File: config.mk
export PLATFORM = ihp-sg13g2
export DESIGN_NAME = operand_sequencer
export DESIGN_NICKNAME = d
export VERILOG_FILES = /design/src/rtl/operand_sequencer.sv
export SDC_FILE = /design/constraint.sdc
export NUM_CORES = 1
export LEC_CHECK = 0
export BUFFER_PORTS_ARGS = -buffer_cell sg13g2_buf_2
export CORE_MARGIN = 20
export CORE_UTILIZATION = 55
export CTS_CLUSTER_DIAMETER = 150
export DETAILED_ROUTE_END_ITERATION = 12
export HOLD_SLACK_MARGIN = 0.05
export PLACE_DENSITY_LB_ADDON = 0.3
export SYNTH_ARGS = -nofsm -noshare
export SYNTH_HDL_FRONTEND = slang
export SYNTH_SLANG_ARGS = --single-unit
File: constraint.sdc
create_clock -name clk -period 1.3 [get_ports clk]
set_input_delay 0.26 -clock clk [delete_from_list [all_inputs] [get_ports clk]]
set_output_delay 0.26 -clock clk [all_outputs]
set_load 0.005 [all_outputs]
File: src/rtl/operand_sequencer.sv
`default_nettype none
// ============================================================================
// Module   : operand_sequencer
// Purpose  : Collects five operands into a..e, issues the frame to an external
//            two-stage adder/subtract/AND pipeline when the result FIFO has
//            room for it, and buffers the returned results in a FIFO.
// Options  : OPERAND_SEQUENCER_FLUSH_EN adds a synchronous 'flush' input that
//            drops a partially collected or waiting frame.
// Revision : 1.0 - initial release
// ============================================================================
module operand_sequencer #(
  parameter int RES_DEPTH = 4
) (
  input  logic       clk,
  input  logic       reset,
`ifdef OPERAND_SEQUENCER_FLUSH_EN
  input  logic       flush,
`endif
  input  logic       in_valid,
  output logic       in_ready,
  input  logic [4:0] in_data,
  output logic [4:0] a,
  output logic [4:0] b,
  output logic [4:0] c,
  output logic [4:0] d,
  output logic [4:0] e,
  output logic       issue,
  input  logic [4:0] s_in,
  output logic       res_valid,
  input  logic       res_ready,
  output logic [4:0] res_data
);

  localparam int AW = $clog2(RES_DEPTH);
  localparam int CW = AW + 1;

  localparam logic [CW:0]   C_DEPTH   = RES_DEPTH[CW:0];
  localparam logic [CW-1:0] C_FULL    = RES_DEPTH[CW-1:0];
  localparam logic [CW-1:0] C_CNT_ONE = 1;
  localparam logic [AW-1:0] C_PTR_ONE = 1;

  typedef enum logic [0:0] {
    S_COLLECT = 1'b0,
    S_FULL    = 1'b1
  } state_t;

  state_t        state_q;
  logic [2:0]    slot_q;
  logic [4:0]    a_q, b_q, c_q, d_q, e_q;
  logic          p0_q, p1_q;
  logic [AW-1:0] wr_ptr_q, rd_ptr_q;
  logic [CW-1:0] count_q, count_d;
  logic [4:0]    mem_q [RES_DEPTH];

  logic          w_accept;
  logic          w_credit;
  logic          w_push;
  logic          w_pop;
  logic          w_full;
  logic [1:0]    w_inflight;

  // Credit: buffered results plus frames still in the pipe must leave a slot.
  assign w_inflight = {1'b0, p0_q} + {1'b0, p1_q};
  assign w_credit   = ({1'b0, count_q} + {{(CW-1){1'b0}}, w_inflight}) < C_DEPTH;

`ifdef OPERAND_SEQUENCER_FLUSH_EN
  assign in_ready = (state_q == S_COLLECT) && !flush;
  assign issue    = (state_q == S_FULL) && w_credit && !flush;
`else
  assign in_ready = (state_q == S_COLLECT);
  assign issue    = (state_q == S_FULL) && w_credit;
`endif

  assign w_accept = in_valid && in_ready;

  assign a = a_q;
  assign b = b_q;
  assign c = c_q;
  assign d = d_q;
  assign e = e_q;

  // Collect/issue FSM: steer accepted operands into their slot, wait for credit.
  always_ff @(posedge clk or posedge reset) begin
    if (reset) begin
      state_q <= S_COLLECT;
      slot_q  <= 3'd0;
      a_q     <= 5'd0;
      b_q     <= 5'd0;
      c_q     <= 5'd0;
      d_q     <= 5'd0;
      e_q     <= 5'd0;
    end
`ifdef OPERAND_SEQUENCER_FLUSH_EN
    else if (flush) begin
      state_q <= S_COLLECT;
      slot_q  <= 3'd0;
    end
`endif
    else if (state_q == S_COLLECT) begin
      if (w_accept) begin
        case (slot_q)
          3'd0:    a_q <= in_data;
          3'd1:    b_q <= in_data;
          3'd2:    c_q <= in_data;
          3'd3:    d_q <= in_data;
          default: e_q <= in_data;
        endcase
        if (slot_q == 3'd4) begin
          slot_q  <= 3'd0;
          state_q <= S_FULL;
        end else begin
          slot_q <= slot_q + 3'd1;
        end
      end
    end else begin
      // Operands stay frozen until credit lets the frame go out.
      if (w_credit) begin
        state_q <= S_COLLECT;
      end
    end
  end

  // In-flight tracker mirroring the two-cycle latency of the downstream pipe.
  always_ff @(posedge clk or posedge reset) begin
    if (reset) begin
      p0_q <= 1'b0;
      p1_q <= 1'b0;
    end else begin
      p0_q <= issue;
      p1_q <= p0_q;
    end
  end

  assign w_push    = p1_q;
  assign res_valid = (count_q != '0);
  assign w_pop     = res_valid && res_ready;
  assign w_full    = (count_q == C_FULL);

  // Occupancy next state; a simultaneous push and pop leaves it unchanged.
  always_comb begin
    count_d = count_q;
    case ({w_push, w_pop})
      2'b10:   count_d = count_q + C_CNT_ONE;
      2'b01:   count_d = count_q - C_CNT_ONE;
      default: count_d = count_q;
    endcase
  end

  // FIFO pointers and occupancy; pointers wrap naturally at the power-of-two depth.
  always_ff @(posedge clk or posedge reset) begin
    if (reset) begin
      wr_ptr_q <= '0;
      rd_ptr_q <= '0;
      count_q  <= '0;
    end else begin
      if (w_push) begin
        wr_ptr_q <= wr_ptr_q + C_PTR_ONE;
      end
      if (w_pop) begin
        rd_ptr_q <= rd_ptr_q + C_PTR_ONE;
      end
      count_q <= count_d;
    end
  end

  // Result storage; contents need no reset because the head is masked while empty.
  always_ff @(posedge clk) begin
    if (w_push) begin
      mem_q[wr_ptr_q] <= s_in;
    end
  end

  // Head is shown directly; forced to zero while empty so reset reads back 0.
  assign res_data = res_valid ? mem_q[rd_ptr_q] : 5'd0;

  // The credit rule must make a push into a full FIFO impossible.
  a_no_overflow : assert property (@(posedge clk) disable iff (reset) !(w_push && w_full));

endmodule
`default_nettype wire

==> metrics.md, run 1 <==
| Metric | Value |
|---|---|
| Max-Cap Viols | 0 |
| GR Layer Usage Metal2 | 0.155 |
| CP required | 1.04 ns |
| PortBufs | 46 |
| Setup Skew | 0.00365 ns |
| Status | finished with violations |
| Hold_buf cts | 0 |
| First-pass GRT wire length | 11.3 mm |
| Maximum clock path buffer count | 2 |
| IO Count | 47 |
| Metal3 Track Usage GR | 0.0996 |
| Vias | 1,562 |
| Share of cells above drive strength 1 | 0.286 |
| Metal4 Track Usage GR | 0 |
| Max-fanout violation count | 1 |
| Crit start category | flip-flop |
| Post-Synthesis Cells | 181 |
| Most frequent cells in the layout | 56 x dfrbpq_1, 48 x buf_2, 46 x mux2_1, 20 x tiehi, 17 x buf_8 |
| Worst path arrival time | 1.01 ns |
| Simple-gate share of the synthesized area | 0.0834 |
| Hold Crit Class | input pin to flip-flop |
| Die Y | 131 um |
| Critical Path Sink Type | primary output |
| Setup slack, reg-to-reg | 0.26 ns |
| DRC Markers | 0 |
| Max Fclk | 788 MHz |
| Initial antenna violation count | 0 |
| Total GRT Usage | 0.0619 |
| Die ar. | 17,300 sq um |
| Design area | 5630 sq um |
| H-Tree Depth | 4 |
| Initial Utilization | 0.579 |
| Power Total | 7100 uW |
| Grt ovf | 0 |
| Worst skew pair latency | 0.33 ns |
| Area of the mapped netlist | 4590 sq um |
| Pwr per Cell Area | 1260 nW/um^2 |
| Cell variety after synth | 29 |
| RSZ-0062 raised after global routing | yes |
| Vias in the first global route | 1,731 |
| NumNets Final | 286 |
| Multiplexer share of the synthesized area | 0.223 |
| Die W | 131 um |
| CTS tree | done |
| Dpl cell area | 5170 sq um |
| Rows | 23 |
| CTS clk-pin slew, worst paths | 0.03 ns |
| Largest family of logic cells by synthesized area | multiplexers |
| Clock sink count | 58 |
| Register Area | 2840 sq um |
| Avg Inst Size Synth | 25.4 sq um |
| Setup Viol. Count Final | 0 |
| Slew Viols, Final | 0 |
| Most common cell after layout, fill and taps aside | dfrbpq_1 |
| Failing checks | fanout limit |
| Post-synthesis compound-gate area fraction | 0.0245 |
| Gr busiest metal | Metal2 |
| DRT antenna net count | 0 |
| Footprint of the multi-input gates | 1630 sq um |
| Final wirelength | 7.42 mm |
| Initial DRT Pass Iterations | 4 |
| Fin. Hold Viols | 0 |
| P&R area growth vs syn | 22.7% |
| Clk root buf | buf_4 |
| Ys Warns | 1 |
| FILL cells | 356 |
| Routability congestion estimate | 0.491 |
| Tightest Pin Transition | 0.358 ns |
| # Taps | 0 |
| ANT cells | 0 |
| Pin count of the biggest net entering global routing | 17 |
| Post-synthesis sequential area ratio | 0.619 |
| Slew margin rel. | 0.857 |
| CORE AREA | 7930 sq um |
| TritonCTS Buffers | 17 |
| Top fanout value on the critical path | 6 |
| Min Tclk post-route | 1.27 ns |
| DP Wirelength | 5.44 mm |
| Drt wl/cell | 26.9 um |
| Crit Path Class | flip-flop to primary output |
| Crit share post-route | 0.976 |
| Initial detailed-routing violation count | 50 |
| XOR/XNOR Fraction of Synth Area | 0.0221 |
| DR vias/cell | 5.66 |
| Worst IR Drop VDD | 7.22 mV |
| Synthesized flop and latch total | 58 |
| Leak | 0.183 uW |
flip-flops by register name, indices dropped and copies added, names as in the netlist:
register / flops
a: 5
d: 5
mem_q: 20
state_q: 1
e: 5
p1_q: 1
count_q: 3
b: 5
rd_ptr_q: 2
wr_ptr_q: 2
slot_q: 3
c: 5
p0_q: 1
final timing paths:
path | cells past startpoint | start | to
max in group asynchronous | 4 | reset | c[0]
setup / recovery | 3 | rd_ptr_q[0] | res_data[2]
setup reg to reg | 3 | p1_q | mem_q[3][4]
hold reg to reg | 0 | p0_q | p1_q
hold / removal | 2 | s_in[2] | mem_q[0][2]
min in group asynchronous | 2 | reset | e[3]
power breakdown:
group / total [uW] / switching (uW) / internal, uW
Clock: 1450 / 516 / 938
Combinational: 1640 / 533 / 1100
Sequential: 4010 / 423 / 3580
cells in the mapped netlist:
master    number  share of area
a21oi_1        4         0.0079
nor4_2         1         0.0047
dfrbpq_1      58           0.62
and4_1         1         0.0032
mux4_1         5          0.041
buf_2          3         0.0059
nor3_2         4          0.014
nand2_2        2         0.0047
nor2b_1        8          0.016
buf_1          3         0.0047
nand3b_1       1         0.0028
buf_4          2         0.0063
nor2_1         3         0.0047
nor2b_2        1         0.0028
tiehi          1         0.0016
nand2b_1       1         0.0020
nor3_1         4         0.0079
or2_1          1         0.0020
nor2_2         1         0.0024
a21o_1         1         0.0028
nand4_1        1         0.0024
mux2_1        46           0.18
nand2_1        5         0.0079
xnor2_1        5          0.016
nand3_1        3         0.0059
inv_1          6         0.0071
o21ai_1        7          0.014
xor2_1         2         0.0063
inv_4          1         0.0024
per-layer routing:
| metal | share of wire | routed length, um | vias up |
|---|---|---|---|
| Metal2 | 0.56 | 4170 | 697 |
| Metal1 | - | - | 854 |
| Metal4 | 0.0053 | 39 | 0 |
| Metal5 | 0 | 0 | - |
| Metal3 | 0.43 | 3210 | 11 |
per-stage QoR:
stage	hold slack [ns]	util	TNS (ns)	setup WS [ns]	cells
2_1_floorplan	0.204	-	0	0.171	200
3_3_place_gp	0.206	0.653	0	0.232	252
3_5_place_dp	0.210	0.653	0	0.203	252
4_1_cts	0.138	0.710	0	0.0120	276
5_1_grt	0.128	0.711	-0.154	-0.0377	276
6_report	0.149	0.711	0	0.0311	276
timing repair:
| item | 4_1_cts | 5_1_grt |
|---|---|---|
| setup buffers | 1 | 0 |
| setup endpoints to repair | 7 | 6 |
| resized for setup | 2 | 1 |
| pin swaps | 1 | 0 |
final cells by class:
class                      instances  area share
sequential                        58       0.505
multi-input combinational        107       0.289
timing repair buffer              61      0.0969
clock buffer                      17      0.0696
tie                               20      0.0258
inverter                           7     0.00773
clock inverter                     6     0.00580
critical path, stage by stage (launching register included):
cell and delay (ns):
dfrbpq_2 0.27, mux4_1 0.26, nor2b_1 0.08, buf_2 0.08
cells by family after synthesis:
group	Yosys count
compound gates	12
xor+xnor	7
buf+inv	15
flops	58
mux	51
other cells	1
simple gates	37
No activity file was read; power rests on OpenSTA's default activity.
==> run 2: changes to the inputs <==
--- a/config.mk
+++ b/config.mk
@@ -11,6 +11,7 @@
 export CTS_CLUSTER_DIAMETER = 150
 export DETAILED_ROUTE_END_ITERATION = 12
 export HOLD_SLACK_MARGIN = 0.05
+export MAX_ROUTING_LAYER = Metal4
 export PLACE_DENSITY_LB_ADDON = 0.3
 export SYNTH_ARGS = -nofsm -noshare
 export SYNTH_HDL_FRONTEND = slang
==> metrics.md, run 2 (synthesized netlist as in run 1, its figures left out) <==
| Metric | Value |
|---|---|
| Status | finished with violations (unchanged) |
| Failing checks | fanout limit (unchanged) |
| Max Fclk | 785 MHz (was 788 MHz) |
| RSZ-0062 raised after global routing | yes (unchanged) |
| Drt wl/cell | 26.8 um (was 26.9 um) |
| Top fanout value on the critical path | 6 (unchanged) |
| TritonCTS Buffers | 17 (unchanged) |
| Vias in the first global route | 1,735 (was 1,731) |
| CTS clk-pin slew, worst paths | 0.03 ns (about the same) |
| Die Y | 131 um (unchanged) |
| Setup Viol. Count Final | 0 (unchanged) |
| Worst IR Drop VDD | 7.20 mV (was 7.22 mV) |
| WL Metal3 | 3.20 mm (was 3.21 mm) |
| Metal2 wire length | 4.12 mm (was 4.17 mm) |
| Final Core Density | 0.711 (unchanged) |
| Initial detailed-routing violation count | 48 (was 50) |
| Clock sink count | 58 (unchanged) |
| Crit Path Class | flip-flop to primary output (unchanged) |
| Top layer in use | Metal4 (unchanged) |
| Launch point of the worst reg-to-reg path | p1_q (unchanged) |
| Total GRT Usage | 0.0857 (was 0.0619) |
| # Taps | 0 (unchanged) |
| Number of flip-flops in the largest register | 20 (unchanged) |
| Design area | 5630 sq um (unchanged) |
| NumNets Final | 286 (unchanged) |
| Max-Cap Viols | 0 (unchanged) |
| Initial Utilization | 0.579 (unchanged) |
| R2R cell count | 3 (unchanged) |
| Die W | 131 um (unchanged) |
| Most common cell after layout, fill and taps aside | dfrbpq_1 (unchanged) |
| Rows | 23 (unchanged) |
| Setup Skew | 0.00274 ns (was 0.00365 ns) |
| Leak | 0.183 uW (unchanged) |
| Slew Viols, Final | 0 (unchanged) |
| Slew margin rel. | 0.857 (about the same) |
| Final wirelength | 7.38 mm (was 7.42 mm) |
| Initial DRT Pass Iterations | 4 (unchanged) |
| Most frequent cells in the layout | 56 x dfrbpq_1, 48 x buf_2, 46 x mux2_1, 20 x tiehi, 17 x buf_8 (unchanged) |
| PortBufs | 46 (unchanged) |
| H-Tree Depth | 4 (unchanged) |
| Grt ovf | 0 (unchanged) |
| IO Count | 47 (unchanged) |
| DR WL Metal4 | 62 um (was 39 um) |
| Setup slack, reg-to-reg | 0.26 ns (about the same) |
| Min Tclk post-route | 1.27 ns (about the same) |
| DRC Markers | 0 (unchanged) |
| P&R area growth vs syn | 22.7% (unchanged) |
| Maximum clock path buffer count | 2 (unchanged) |
| Max-fanout violation count | 1 (unchanged) |
| Hold wc startpoint | s_in[1] (was s_in[2]) |
| First-pass GRT wire length | 11.3 mm (about the same) |
| Worst reg2reg endpoint | mem_q[3][4] (unchanged) |
| FILL cells | 356 (unchanged) |
| Pin count of the biggest net entering global routing | 17 (unchanged) |
| Crit start category | flip-flop (unchanged) |
| Clk root buf | buf_4 (unchanged) |
| Pwr per Cell Area | 1260 nW/um^2 (about the same) |
| ANT cells | 0 (unchanged) |
| Die ar. | 17,300 sq um (unchanged) |
| Critical Path Sink Type | primary output (unchanged) |
| Dpl cell area | 5170 sq um (unchanged) |
| Initial antenna violation count | 0 (unchanged) |
| DP Wirelength | 5.44 mm (unchanged) |
| CP required | 1.04 ns (about the same) |
| Fin. Hold Viols | 0 (unchanged) |
| CP Launch Point | rd_ptr_q[0] (unchanged) |
| DRT antenna net count | 0 (unchanged) |
| Hold Crit Class | input pin to flip-flop (unchanged) |
| Routability congestion estimate | 0.607 (was 0.491) |
| Tightest Pin Transition | 0.357 ns (was 0.358 ns) |
| Crit share post-route | 0.979 (was 0.976) |
| Worst skew pair latency | 0.32 ns (was 0.33 ns) |
| CTS tree | done (unchanged) |
| Worst path arrival time | 1.01 ns (about the same) |
| CP endpoint | res_data[2] (unchanged) |
| Vias | 1,572 (was 1,562) |
| Share of cells above drive strength 1 | 0.286 (unchanged) |
| DR vias/cell | 5.70 (was 5.66) |
| Biggest register | mem_q (unchanged) |
| CORE AREA | 7930 sq um (unchanged) |
[run 2: what timing repair did]
item | 4_1_cts | 5_1_grt
hold buffers | 0 | 0
pin swaps | 1 | 0
setup buffers | 1 | 0
setup endpoints to repair | 7 | 6
resized for setup | 2 | 1
[run 2: layer usage]
layer,global-route usage,vias to the layer above
Metal1,-,851
Metal2,0.152,699
Metal3,0.100,22
Metal4,0,0
Metal5,-,-
[run 2: layout make-up]
type	instances	area [sq um]	area share
sequential	58	2840	0.505
multi-input combinational	107	1630	0.289
inverter	7	43.5	0.00773
clock inverter	6	32.7	0.00580
clock buffer	17	392	0.0696
tie	20	145	0.0258
timing repair buffer	61	546	0.0969
[run 2: critical path: stages (launching register included)]
cell,delay [ns]
dfrbpq_2,0.27
mux4_1,0.26
nor2b_1,0.08
buf_2,0.08
[run 2: worst min-delay path by stage]
| stage | to | slack (ns) | cells after the start |
|---|---|---|---|
| after floorplan | p1_q | 0.20 | 0 |
| after global placement | p1_q | 0.21 | 0 |
| after detailed placement | p1_q | 0.21 | 0 |
| after CTS | mem_q[2][1] | 0.14 | 2 |
| after global routing | mem_q[3][1] | 0.13 | 2 |
| final | mem_q[2][1] | 0.15 | 2 |
[run 2: power by group]
part | switching (uW) | internal [uW]
combinational | 531 | 1100
clock | 512 | 938
sequential | 420 | 3580
[run 2: through the flow]
stage | cells | setup TNS [ns] | hold WS [ns] | worst slack, ns | power [uW]
CTS | 276 | 0 | 0.138 | 0.0120 | 7160
global route | 276 | -0.154 | 0.128 | -0.0376 | 7400
detailed placement | 252 | 0 | 0.210 | 0.203 | 5650
finish | 276 | 0 | 0.148 | 0.0268 | 7090
global placement | 252 | 0 | 0.206 | 0.232 | 5610
floorplan | 200 | 0 | 0.204 | 0.171 | 5000
==> run 3: changes to the inputs <==
--- a/config.mk
+++ b/config.mk
@@ -5,11 +5,12 @@
 export SDC_FILE = /design/constraint.sdc
 export NUM_CORES = 1
 export LEC_CHECK = 0
-export BUFFER_PORTS_ARGS = -buffer_cell sg13g2_buf_2
 export CORE_MARGIN = 20
 export CORE_UTILIZATION = 55
+export CTS_BUF_LIST = sg13g2_buf_4
 export CTS_CLUSTER_DIAMETER = 150
 export DETAILED_ROUTE_END_ITERATION = 12
+export DONT_BUFFER_PORTS = 1
 export HOLD_SLACK_MARGIN = 0.05
 export MAX_ROUTING_LAYER = Metal4
 export PLACE_DENSITY_LB_ADDON = 0.3
==> metrics.md, run 3 (synthesized netlist as in run 1, its figures left out) <==
| Metric | Value |
|---|---|
| Status | finished with violations (unchanged) |
| Failing checks | fanout limit (unchanged) |
| Design area | 5030 sq um (was 5630 sq um) |
| Leak | 0.214 uW (was 0.183 uW) |
| CTS tree | done (unchanged) |
| Most common cell after layout, fill and taps aside | dfrbpq_1 (unchanged) |
| Rows | 23 (unchanged) |
| Top fanout value on the critical path | 7 (was 6) |
| Drt wl/cell | 33.2 um (was 26.8 um) |
| Pwr per Cell Area | 1230 nW/um^2 (was 1260 nW/um^2) |
| Min Tclk post-route | 1.19 ns (was 1.27 ns) |
| Grt ovf | 0 (unchanged) |
| Most frequent cells in the layout | 56 x dfrbpq_1, 46 x mux2_1, 20 x tiehi, 17 x buf_4, 12 x inv_1 (was 56 x dfrbpq_1, 48 x buf_2, 46 x mux2_1, 20 x tiehi, 17 x buf_8) |
| Fin. Hold Viols | 0 (unchanged) |
| Internal | 4870 uW (was 5630 uW) |
| Number of flip-flops in the largest register | 20 (unchanged) |
| Pin count of the biggest net entering global routing | 17 (unchanged) |
| Max Fclk | 838 MHz (was 785 MHz) |
| RSZ-0062 raised after global routing | no (was yes) |
| Crit share post-route | 0.918 (was 0.979) |
| Reg power frac | 0.661 (was 0.565) |
| Initial Utilization | 0.579 (unchanged) |
| Dpl cell area | 4730 sq um (was 5170 sq um) |
| Final wirelength | 7.49 mm (was 7.38 mm) |
| Share of cells above drive strength 1 | 0.142 (was 0.286) |
| DP Wirelength | 5.85 mm (was 5.44 mm) |
| Critical Path Sink Type | primary output (unchanged) |
| Setup tns final | 0 ns (unchanged) |
| Sw Pwr | 1310 uW (was 1460 uW) |
| ANT cells | 0 (unchanged) |
| Crit Path Class | flip-flop to primary output (unchanged) |
| Maximum clock path buffer count | 2 (unchanged) |
| Vias in the first global route | 1,587 (was 1,735) |
| Max-fanout violation count | 1 (unchanged) |
| Routability congestion estimate | 0.586 (was 0.607) |
| Logic pwr share | 0.193 (was 0.230) |
| First-pass GRT wire length | 11.4 mm (was 11.3 mm) |
| IO Count | 47 (unchanged) |
| Clk root buf | buf_4 (unchanged) |
| PortBufs | 0 (was 46) |
| NumNets Final | 236 (was 286) |
| Total GRT Usage | 0.0874 (was 0.0857) |
| Clock group share of total power | 0.146 (was 0.205) |
| Die W | 131 um (unchanged) |
| Switching share of power | 0.212 (was 0.206) |
| Initial detailed-routing violation count | 85 (was 48) |
| CORE AREA | 7930 sq um (unchanged) |
| Crit start category | flip-flop (unchanged) |
| TritonCTS Buffers | 17 (unchanged) |
| Worst skew pair latency | 0.27 ns (was 0.32 ns) |
| FILL cells | 360 (was 356) |
| Worst path arrival time | 0.93 ns (was 1.01 ns) |
| Hold Slack | 0.111 ns (was 0.148 ns) |
| Hold Crit Class | input pin to flip-flop (unchanged) |
| Tightest Pin Transition | 0.370 ns (was 0.357 ns) |
| DR vias/cell | 6.50 (was 5.70) |
| # Taps | 0 (unchanged) |
| Worst IR Drop VDD | 3.52 mV (was 7.20 mV) |
| Setup Viol. Count Final | 0 (unchanged) |
| Setup Skew | 0.00690 ns (was 0.00274 ns) |
| Vias | 1,469 (was 1,572) |
| Biggest register | mem_q (unchanged) |
| Slew Viols, Final | 0 (unchanged) |
| H-Tree Depth | 4 (unchanged) |
| Clock sink count | 58 (unchanged) |
| Die ar. | 17,300 sq um (unchanged) |
| CP required | 1.04 ns (about the same) |
| DRC Markers | 0 (unchanged) |
| DRT antenna net count | 0 (unchanged) |
| Initial antenna violation count | 0 (unchanged) |
| P&R area growth vs syn | 9.44% (was 22.7%) |
| Initial DRT Pass Iterations | 6 (was 4) |
| Slew margin rel. | 0.852 (was 0.857) |
| Max-Cap Viols | 0 (unchanged) |
| Die Y | 131 um (unchanged) |
| Hold_buf cts | 0 (unchanged) |
| CTS clk-pin slew, worst paths | 0.04 ns (was 0.03 ns) |
run 3: cell count changes in the layout (fill, tap and decap cells not counted), sizes merged:
cell and change:
buf -50
run 3: per-stage QoR:
stage	util	power, uW	setup WS (ns)	cells
after global placement	0.597	5240	0.279	203
after floorplan	-	5000	0.171	200
after detailed placement	0.597	5340	0.216	203
after CTS	0.633	6240	0.0348	226
final	0.634	6180	0.107	226
after global routing	0.634	6460	0.00253	226
run 3: worst max-delay path, stage by stage (launching register included):
cell	delay [ns]
dfrbpq_2	0.23
buf_2	0.12
o21ai_1	0.05
a21oi_1	0.11
nor3_2	0.15
run 3: final cells by class:
| cell class | count | area, sq um | share of cell area |
|---|---|---|---|
| Sequential cell | 58 | 2840 | 0.566 |
| Clock inverter | 6 | 32.7 | 0.00650 |
| Tie cell | 20 | 145 | 0.0289 |
| Clock buffer | 17 | 247 | 0.0491 |
| Multi-Input combinational cell | 107 | 1630 | 0.324 |
| Inverter | 7 | 43.5 | 0.00866 |
| Timing Repair Buffer | 11 | 83.5 | 0.0166 |
run 3: power groups by stage:
stage / Clock [uW] / Sequential (uW) / Combinational [uW]
floorplan: 0 / 3830 / 1170
global placement: 0 / 4090 / 1150
detailed placement: 0 / 4130 / 1200
CTS: 918 / 4110 / 1210
global route: 990 / 4170 / 1300
finish: 903 / 4090 / 1190
run 3: layer usage:
layer	up-vias	wire, um	global-route usage
Metal1	757	-	-
Metal4	0	171	0
Metal5	-	0	-
Metal2	679	4220	0.164
Metal3	33	3100	0.0959
run 3: path summary, 6_finish.rpt:
| kind | from | to | slack, ns | depth (start not counted) |
|---|---|---|---|---|
| max | p1_q | issue | 0.11 | 4 |
| min | in_data[2] | b[2] | 0.11 | 1 |
| max reg2reg | slot_q[1] | c[2] | 0.25 | 3 |
| min reg2reg | p0_q | p1_q | 0.22 | 0 |
| max in group asynchronous | reset | c[2] | 0.63 | 3 |
| min in group asynchronous | reset | state_q | 0.20 | 1 |
run 3: what timing repair did:
action	4_1_cts	5_1_grt
pin swaps	0	1
gates resized for setup	2	2
endpoints found under the setup margin	6	1
setup buffers	0	0
cloned	0	0
